`config.mk`:
```
export PLATFORM = asap7
export DESIGN_NAME = multicycle_control_unit
export DESIGN_NICKNAME = d
export VERILOG_FILES = /design/src/rtl/multicycle_control_unit.sv
export SDC_FILE = /design/constraint.sdc
export NUM_CORES = 1
export LEC_CHECK = 0
export BUFFER_PORTS_ARGS = -buffer_cell BUFx3_ASAP7_75t_R
export CAP_MARGIN = 10
export CORE_ASPECT_RATIO = 1.25
export CORE_UTILIZATION = 25
export CORNER = WC
export CTS_BUF_LIST = BUFx8_ASAP7_75t_R BUFx16f_ASAP7_75t_R
export DETAILED_ROUTE_END_ITERATION = 16
export GPL_ROUTABILITY_DRIVEN = 1
export SLEW_MARGIN = 20
export SYNTH_ARGS = -nofsm -noshare
export SYNTH_HDL_FRONTEND = slang
export SYNTH_SLANG_ARGS = --single-unit
```
`constraint.sdc`:
```
# times in ps, capacitances in fF
create_clock -name Clk -period 452 [get_ports Clk]
set_clock_uncertainty 20 [all_clocks]
set_input_delay 67.8 -clock Clk [delete_from_list [all_inputs] [get_ports Clk]]
set_output_delay 67.8 -clock Clk [all_outputs]
set_load 2 [all_outputs]
```
`src/rtl/multicycle_control_unit.sv`:
```
// Multi-cycle FETCH/DECODE/EXEC/MEM/WB controller for a shared-memory, shared-ALU datapath.
// Optional illegal-opcode trap (HALT state, IllegalOp port) enabled by CTRL_ILLEGAL_TRAP_EN.
module multicycle_control_unit #(
   parameter int unsigned             OP_W    = 6,
   parameter int unsigned             ALUC_W  = 4,
   parameter logic [OP_W-1:0]         OP_ADD  = 6'b000001,
   parameter logic [OP_W-1:0]         OP_LW   = 6'b000010,
   parameter logic [OP_W-1:0]         OP_SW   = 6'b000101,
   parameter logic [OP_W-1:0]         OP_BEQ  = 6'b000100,
   parameter logic [OP_W-1:0]         OP_ADDI = 6'b001000,
   parameter logic [ALUC_W-1:0]       ALU_ADD = 4'b0101,
   parameter logic [ALUC_W-1:0]       ALU_SUB = 4'b0110
) (
   input  logic              Clk,
   input  logic              Reset,
   input  logic [OP_W-1:0]   Op,
   input  logic              Zero,
   input  logic              MemReady,
   output logic              PCWrite,
   output logic              IRWrite,
   output logic              IorD,
   output logic              MemRead,
   output logic              MemWrite,
   output logic              MemToReg,
   output logic              RegDst,
   output logic              RegWrite,
   output logic              ALUSrcA,
   output logic [1:0]        ALUSrcB,
   output logic [ALUC_W-1:0] ALUcontrol,
   output logic              PCSrc,
   output logic [2:0]        State
`ifdef CTRL_ILLEGAL_TRAP_EN
   ,
   output logic              IllegalOp
`endif
);

   typedef enum logic [2:0] {
      S_FETCH  = 3'd0,
      S_DECODE = 3'd1,
      S_EXEC   = 3'd2,
      S_MEM    = 3'd3,
      S_WB     = 3'd4
`ifdef CTRL_ILLEGAL_TRAP_EN
      ,
      S_HALT   = 3'd5
`endif
   } state_e;

   state_e            state_q, state_d;
   logic [OP_W-1:0]   op_q, op_d;
   logic              op_legal;

   assign op_legal = (Op == OP_ADD) || (Op == OP_LW) || (Op == OP_SW) ||
                     (Op == OP_BEQ) || (Op == OP_ADDI);

   always_ff @(posedge Clk or posedge Reset) begin
      if (Reset) begin
         state_q <= S_FETCH;
         op_q    <= '0;
      end else begin
         state_q <= state_d;
         op_q    <= op_d;
      end
   end

   always_comb begin
      state_d = S_FETCH;
      op_d    = op_q;
      case (state_q)
         S_FETCH:  state_d = MemReady ? S_DECODE : S_FETCH;
         S_DECODE: begin
            op_d = Op;
`ifdef CTRL_ILLEGAL_TRAP_EN
            state_d = op_legal ? S_EXEC : S_HALT;
`else
            state_d = op_legal ? S_EXEC : S_FETCH;
`endif
         end
         S_EXEC: begin
            if ((op_q == OP_ADD) || (op_q == OP_ADDI))
               state_d = S_WB;
            else if ((op_q == OP_LW) || (op_q == OP_SW))
               state_d = S_MEM;
            else
               state_d = S_FETCH;
         end
         S_MEM: begin
            if (!MemReady)
               state_d = S_MEM;
            else
               state_d = (op_q == OP_LW) ? S_WB : S_FETCH;
         end
         S_WB:     state_d = S_FETCH;
`ifdef CTRL_ILLEGAL_TRAP_EN
         S_HALT:   state_d = S_HALT;
`endif
         default:  state_d = S_FETCH;
      endcase
   end

   always_comb begin
      PCWrite    = 1'b0;
      IRWrite    = 1'b0;
      IorD       = 1'b0;
      MemRead    = 1'b0;
      MemWrite   = 1'b0;
      MemToReg   = 1'b0;
      RegDst     = 1'b0;
      RegWrite   = 1'b0;
      ALUSrcA    = 1'b0;
      ALUSrcB    = 2'b00;
      ALUcontrol = ALU_ADD;
      PCSrc      = 1'b0;
`ifdef CTRL_ILLEGAL_TRAP_EN
      IllegalOp  = 1'b0;
`endif
      case (state_q)
         S_FETCH: begin
            MemRead = 1'b1;
            ALUSrcB = 2'b01;
            IRWrite = MemReady;
            PCWrite = MemReady;
         end
         S_DECODE: ALUSrcB = 2'b11;
         S_EXEC: begin
            case (op_q)
               OP_ADD: ALUSrcA = 1'b1;
               OP_ADDI, OP_LW, OP_SW: begin
                  ALUSrcA = 1'b1;
                  ALUSrcB = 2'b10;
               end
               OP_BEQ: begin
                  ALUSrcA    = 1'b1;
                  ALUcontrol = ALU_SUB;
                  PCSrc      = 1'b1;
                  PCWrite    = Zero;
               end
               default: ;
            endcase
         end
         S_MEM: begin
            IorD     = 1'b1;
            MemRead  = (op_q == OP_LW);
            MemWrite = (op_q == OP_SW);
         end
         S_WB: begin
            RegWrite = 1'b1;
            RegDst   = (op_q == OP_ADD);
            MemToReg = (op_q == OP_LW);
         end
`ifdef CTRL_ILLEGAL_TRAP_EN
         S_HALT: begin
            ALUcontrol = '0;
            IllegalOp  = 1'b1;
         end
`endif
         default: ALUcontrol = '0;
      endcase
      // Reset is asynchronous, so outputs are gated directly rather than waiting on state.
      if (Reset) begin
         PCWrite    = 1'b0;
         IRWrite    = 1'b0;
         IorD       = 1'b0;
         MemRead    = 1'b0;
         MemWrite   = 1'b0;
         MemToReg   = 1'b0;
         RegDst     = 1'b0;
         RegWrite   = 1'b0;
         ALUSrcA    = 1'b0;
         ALUSrcB    = 2'b00;
         ALUcontrol = '0;
         PCSrc      = 1'b0;
`ifdef CTRL_ILLEGAL_TRAP_EN
         IllegalOp  = 1'b0;
`endif
      end
   end

   assign State = state_q;

endmodule

```
Word-level counts from Yosys, hierarchy flattened:

Index checks and enable logic that the tools add are counted.
W data, S select, Z words.

* register bits: 9
* output and inout bits: 19

* multiplexer cells: 36
* eq/ne operators: 14
* reduce and logical (&&, ||, !) cells: 10

Operators with widths (number)
* $eq A6 B3 Y1 const B: 4
* $mux W1: 22
* $eq A6 B1 Y1 const B: 2
* $eq A6 B2 Y1 const B: 2
* $eq A6 B4 Y1 const B: 2
* $pmux W3 S4: 1
* $mux W2: 5
* $mux W3: 3
* $eq A3 B2 Y1 const B: 2
* $logic_or A1 B1 Y1: 6
* $pmux W2 S3: 1
* $pmux W3 S2: 1
* $reduce_or A5 Y1: 1
* $mux W4: 1
* $pmux W1 S2: 2
* $reduce_or A4 Y1: 1
* $eq A3 B1 Y1 const B: 1
* $eq A3 B3 Y1 const B: 1
* $logic_not A3 Y1: 1
* $reduce_or A3 Y1: 1

Longest topological paths before layout:

* depth in word-level cells: 7
* gate-level depth with buffers: 6
* gate-level depth less buffers: 4

Worst setup path before layout:

No wires, ideal clock.

* kind: register to output
* from: reg op_q[0]
* to: out ALUSrcB[1]
* cell stages (with the launch flop): 6
* path buffers: 1
* path slack: 61.7 ps
* arrival: 302.5 ps
* cell sequence: DFFASRHQNx1 > INVx1 > AND3x1 > OA21x2 > OA211x2 > BUFx2

* longest elaborated chain between the ends: 5
* elaborated cells on any way between the ends: 7
* classes of those cells: eq/ne (3); mux (3); reduce/logical (1)

Ends and longest elaborated chain
* start: declaration: RTL line 51 `logic [OP_W-1:0] op_q, op_d;`
* start signal: assignment: RTL line 63 `op_q <= op_d;`
* $eq A6 B4 Y1 (tied with other cells): RTL line 127 `case (op_q)`
* $reduce_or A3 Y1 *: RTL line 127
* $mux W2 *: RTL line 127
* $pmux W2 S3 *: RTL line 118 `case (state_q)`
* $mux W2 *: RTL line 161 `if (Reset) begin`
* end: declaration: RTL line 28 `output logic [1:0] ALUSrcB,`

Every way passes the cells marked *; elsewhere a longest branch is shown, timed or not.

Final worst setup path:

* from: reg op_q[2]
* to: out MemRead

* longest elaborated chain between the ends: 3

Ends and longest elaborated chain
* $eq A6 B2 Y1: RTL line 144 `MemRead = (op_q == OP_LW);`
* $pmux W1 S2: RTL line 118
* $mux W1: RTL line 161
* end: declaration: RTL line 22 `output logic MemRead,`

Every way passes these cells.

==> parameters.txt <==
Parameter                              Value

Layout
  Net total in the final layout ... between 150 and 200
  Commonest cells after routing, fill and taps aside ... 33 x BUFx3_ASAP7_75t_R, 14 x BUFx2_ASAP7_75t_R, 9 x DFFASRHQNx1_ASAP7_75t_R, 9 x TIEHIx1_ASAP7_75t_R, 9 x NAND2x1_ASAP7_75t_R
  Inserted Diodes ... 0
  Post-Route Utilization ... 0.3879
  Most common cell after layout, fill and taps aside ... BUFx3_ASAP7_75t_R
  Non-Filler Cell Area, Final ... ~18 µm²
  Synthesis-to-finish area growth ... 48.16%
  Fill cells ... around 260
  Area of the multi-input gates ... between 7 and 8 µm²
  Layout cell share with drive strength beyond 1 ... 0.5578
  Total area of sequential cells ... roughly 3.4 µm²

Critical path
  Req. time, crit path ... between 300 and 400 ps
  Type of destination of the critical path ... output pin
  Critical path class ... reg2out
  Worst Path Arrival ... 375 ps
  Peak fanout along the critical path ... 4
  Worst setup SP type ... register
  Startpoint of the lowest-slack register-to-register path ... State[1]
  R2r worst-path depth ... 6
  Critical path origin ... op_q[2]

Route
  M3 Wirelength ... about 140 µm
  Via count ... between 1000 and 1500
  Wire per inst ... 1.374 µm
  Total wirelength of the detailed-routed design ... ~280 µm
  Initial DRC Count ... 1
  TritonRoute pass-1 iters ... 3
  Final routed DRC violation total ... 0
  Number of nets with antenna violations after routing ... 0
  M4 wire len ... 25 µm
  Post-route M2 wirelength ... between 100 and 150 µm
  Via/cell ratio ... roughly 5.0

CTS
  Maximum buffer depth of the clock tree ... 2
  Clock latency reported for the late side of the worst-skew pair ... 59 ps
  Register clock-pin slew on the reported worst setup and hold paths ... roughly 16 ps
  Number of levels the H-tree was split into ... 1
  Inserted Clock Buffers ... 3
  Master cell of the clock root buffer ... BUFx8_ASAP7_75t_R
  Sinks on the clock net ... 9
  Clock tree from TritonCTS ... built

Floorplanning
  Die W ... 8.271 µm
  Number of core rows ... 28
  Placeable core region ... between 40 and 50 µm²
  Die height ... around 9.8 µm
  Floorplan die area ... roughly 80 µm²
  Number of placed I/O pins ... 29
  Initial standard-cell utilization of the core ... 0.2618

STA
  Time the worst path needs with I/O delays and setup ... about 460 ps
  Max Clk Rate ... ~2200 MHz
  Share of the clock period used by the worst path ... 1.023
  Hold Violations, Final ... 0
  RSZ-0062 raised after global routing ... true
  Final setup TNS ... -32.34 ps
  Worst-case setup margin in the final layout ... -10.58 ps
  Transition time of the tightest slew-check pin ... between 90 and 100 ps
  Normalized max-slew margin ... 0.7123
  Worst Hold Margin ... 14.78 ps
  Setup violations, final ... 4
  Final Max Tran Viols ... 0

Placement
  Cell Area, Placed ... 15.86 µm²
  Weighted congestion reported at the end of routability-driven placement ... roughly 0.5
  Half-perimeter wire length after detailed placement ... around 220 µm
  Port Buf Inserts ... 27

Synthesis
  Synth Instances ... between 90 and 100
  Count of cell types in the netlist ... 33
  Sequential-to-total area share from yosys stat ... 0.2776
  Most instantiated flip-flop cell in the synthesis netlist ... DFFASRHQNx1_ASAP7_75t_R
  Avg Cell Area, Syn ... around 0.13 µm²
  Mapped Area ... 12.29 µm²
  Synthesis warning total ... 1
  Async set-reset flop share out of synthesis ... 1.000
  Area contributors post-synth ... DFFASRHQNx1_ASAP7_75t_R 28%, NAND2x1_ASAP7_75t_R 6.4%, OA21x2_ASAP7_75t_R 5.8%
  Yosys top cell by area ... DFFASRHQNx1_ASAP7_75t_R
  Synth Register Bits ... 9
  Proportion of netlist area held by the largest area contributor ... 0.2776

Run status
  Violations in the final reports ... negative setup slack
  Result of the run ... finished, violations left

Global route
  Wire length of the first global-routing pass ... around 440 µm
  Largest net degree at the start of global routing ... 16
  Vias in the first global route ... 975
  Total GRT Usage ... 0.04196
  Total gr overflow ... 0

Power
  LEAKAGE ... 0.2442 µW
  Pwr/cell area ... around 4400 nW/µm²
  Worst supply voltage drop on vdd ... roughly 1100 µV

Min path
  Path category of the worst min-delay check ... in2async

Flow run
  Number of violations of the max-capacitance limit ... 0
## layer usage
metal / global-route usage / vias up / part of all wire
M7: 0 / - / 0
M6: 0 / 0 / 0
M5: 0.01836 / 0 / 0.032
M4: 0.01595 / 9 / 0.090
M3: 0.08927 / 49 / 0.51
M2: 0.07963 / 534 / 0.37
M1: - / 423 / -
## final cells by class
type                    count  area share
clock buffers               3     0.02882
clock inverters             1    0.002402
inverters                  12     0.04243
multi-input cells          62      0.3867
flip-flops and latches      9      0.1874
well taps                  56     0.08967
tie cells                  10     0.02402
repair buffers             50      0.2386
## state kept, by name, indices dropped and copies added (netlist names)
signal,count
op_q,6
State,3
## worst max-delay path: stages, from the launching register on
cell and delay, ps:
DFFASRHQNx1_ASAP7_75t_R 112, NAND2x2_ASAP7_75t_R 29, OR4x1_ASAP7_75t_R 69, OR3x1_ASAP7_75t_R 49, AOI211x1_ASAP7_75t_R 23, BUFx3_ASAP7_75t_R 33
## synthesized netlist by cell type, types with 2 or more instances
library cell and number:
AND2x4_ASAP7_75t_R 2, AND3x1_ASAP7_75t_R 7, DFFASRHQNx1_ASAP7_75t_R 9, BUFx3_ASAP7_75t_R 2
AND2x2_ASAP7_75t_R 2, OA21x2_ASAP7_75t_R 7, AND4x1_ASAP7_75t_R 4, INVx8_ASAP7_75t_R 2
NAND2x1_ASAP7_75t_R 9, OA211x2_ASAP7_75t_R 3, BUFx12f_ASAP7_75t_R 2, AO32x1_ASAP7_75t_R 4
OR4x1_ASAP7_75t_R 2, AO21x1_ASAP7_75t_R 4, AND5x2_ASAP7_75t_R 2, INVx1_ASAP7_75t_R 8
XOR2x2_ASAP7_75t_R 2, BUFx2_ASAP7_75t_R 5, OR3x1_ASAP7_75t_R 2, INVx2_ASAP7_75t_R 2
NOR2x1_ASAP7_75t_R 3
## worst paths after layout
check                           end  slack [ps]
max                         MemRead         -11
min                         op_q[2]          15
max reg2reg                 op_q[3]          80
min reg2reg                 op_q[3]         122
max in group asynchronous  State[1]         371
min in group Clk            op_q[4]          24
## per-stage QoR
stage	instances	power [µW]	setup slack, ps
final	203	79.90	-10.58
after global routing	203	82.85	-20.78
after CTS	199	79.36	-8.682
after detailed placement	182	48.74	35.83
after global placement	182	48.56	38.60
after floorplan	103	43.37	61.71
## repair_timing
item / CTS / global route
hold buffers: 0 / 0
pin swaps: 2 / 5
setup endpoints to repair: 8 / 7
hold endpoints to repair: 0 / 0
resized for setup: 9 / 5
setup buffers: 13 / 4
## where the power goes
part / switching, µW / leakage [µW] / internal [µW]
logic: 15.1 / 0.212 / 17.5
clock network: 6.96 / 0.0103 / 17.9
registers: 3.35 / 0.0219 / 18.9
## cell families after synthesis
family / after synthesis / synth area share
AO/OA/AOI/OAI: 22 / 0.1969
XOR/XNOR: 2 / 0.02610
buffers and inverters: 22 / 0.1601
flip-flops: 9 / 0.2776
other: 2 / 0.007117
AND/OR/NAND/NOR: 38 / 0.3321
(Power assumes the default switching activity.)
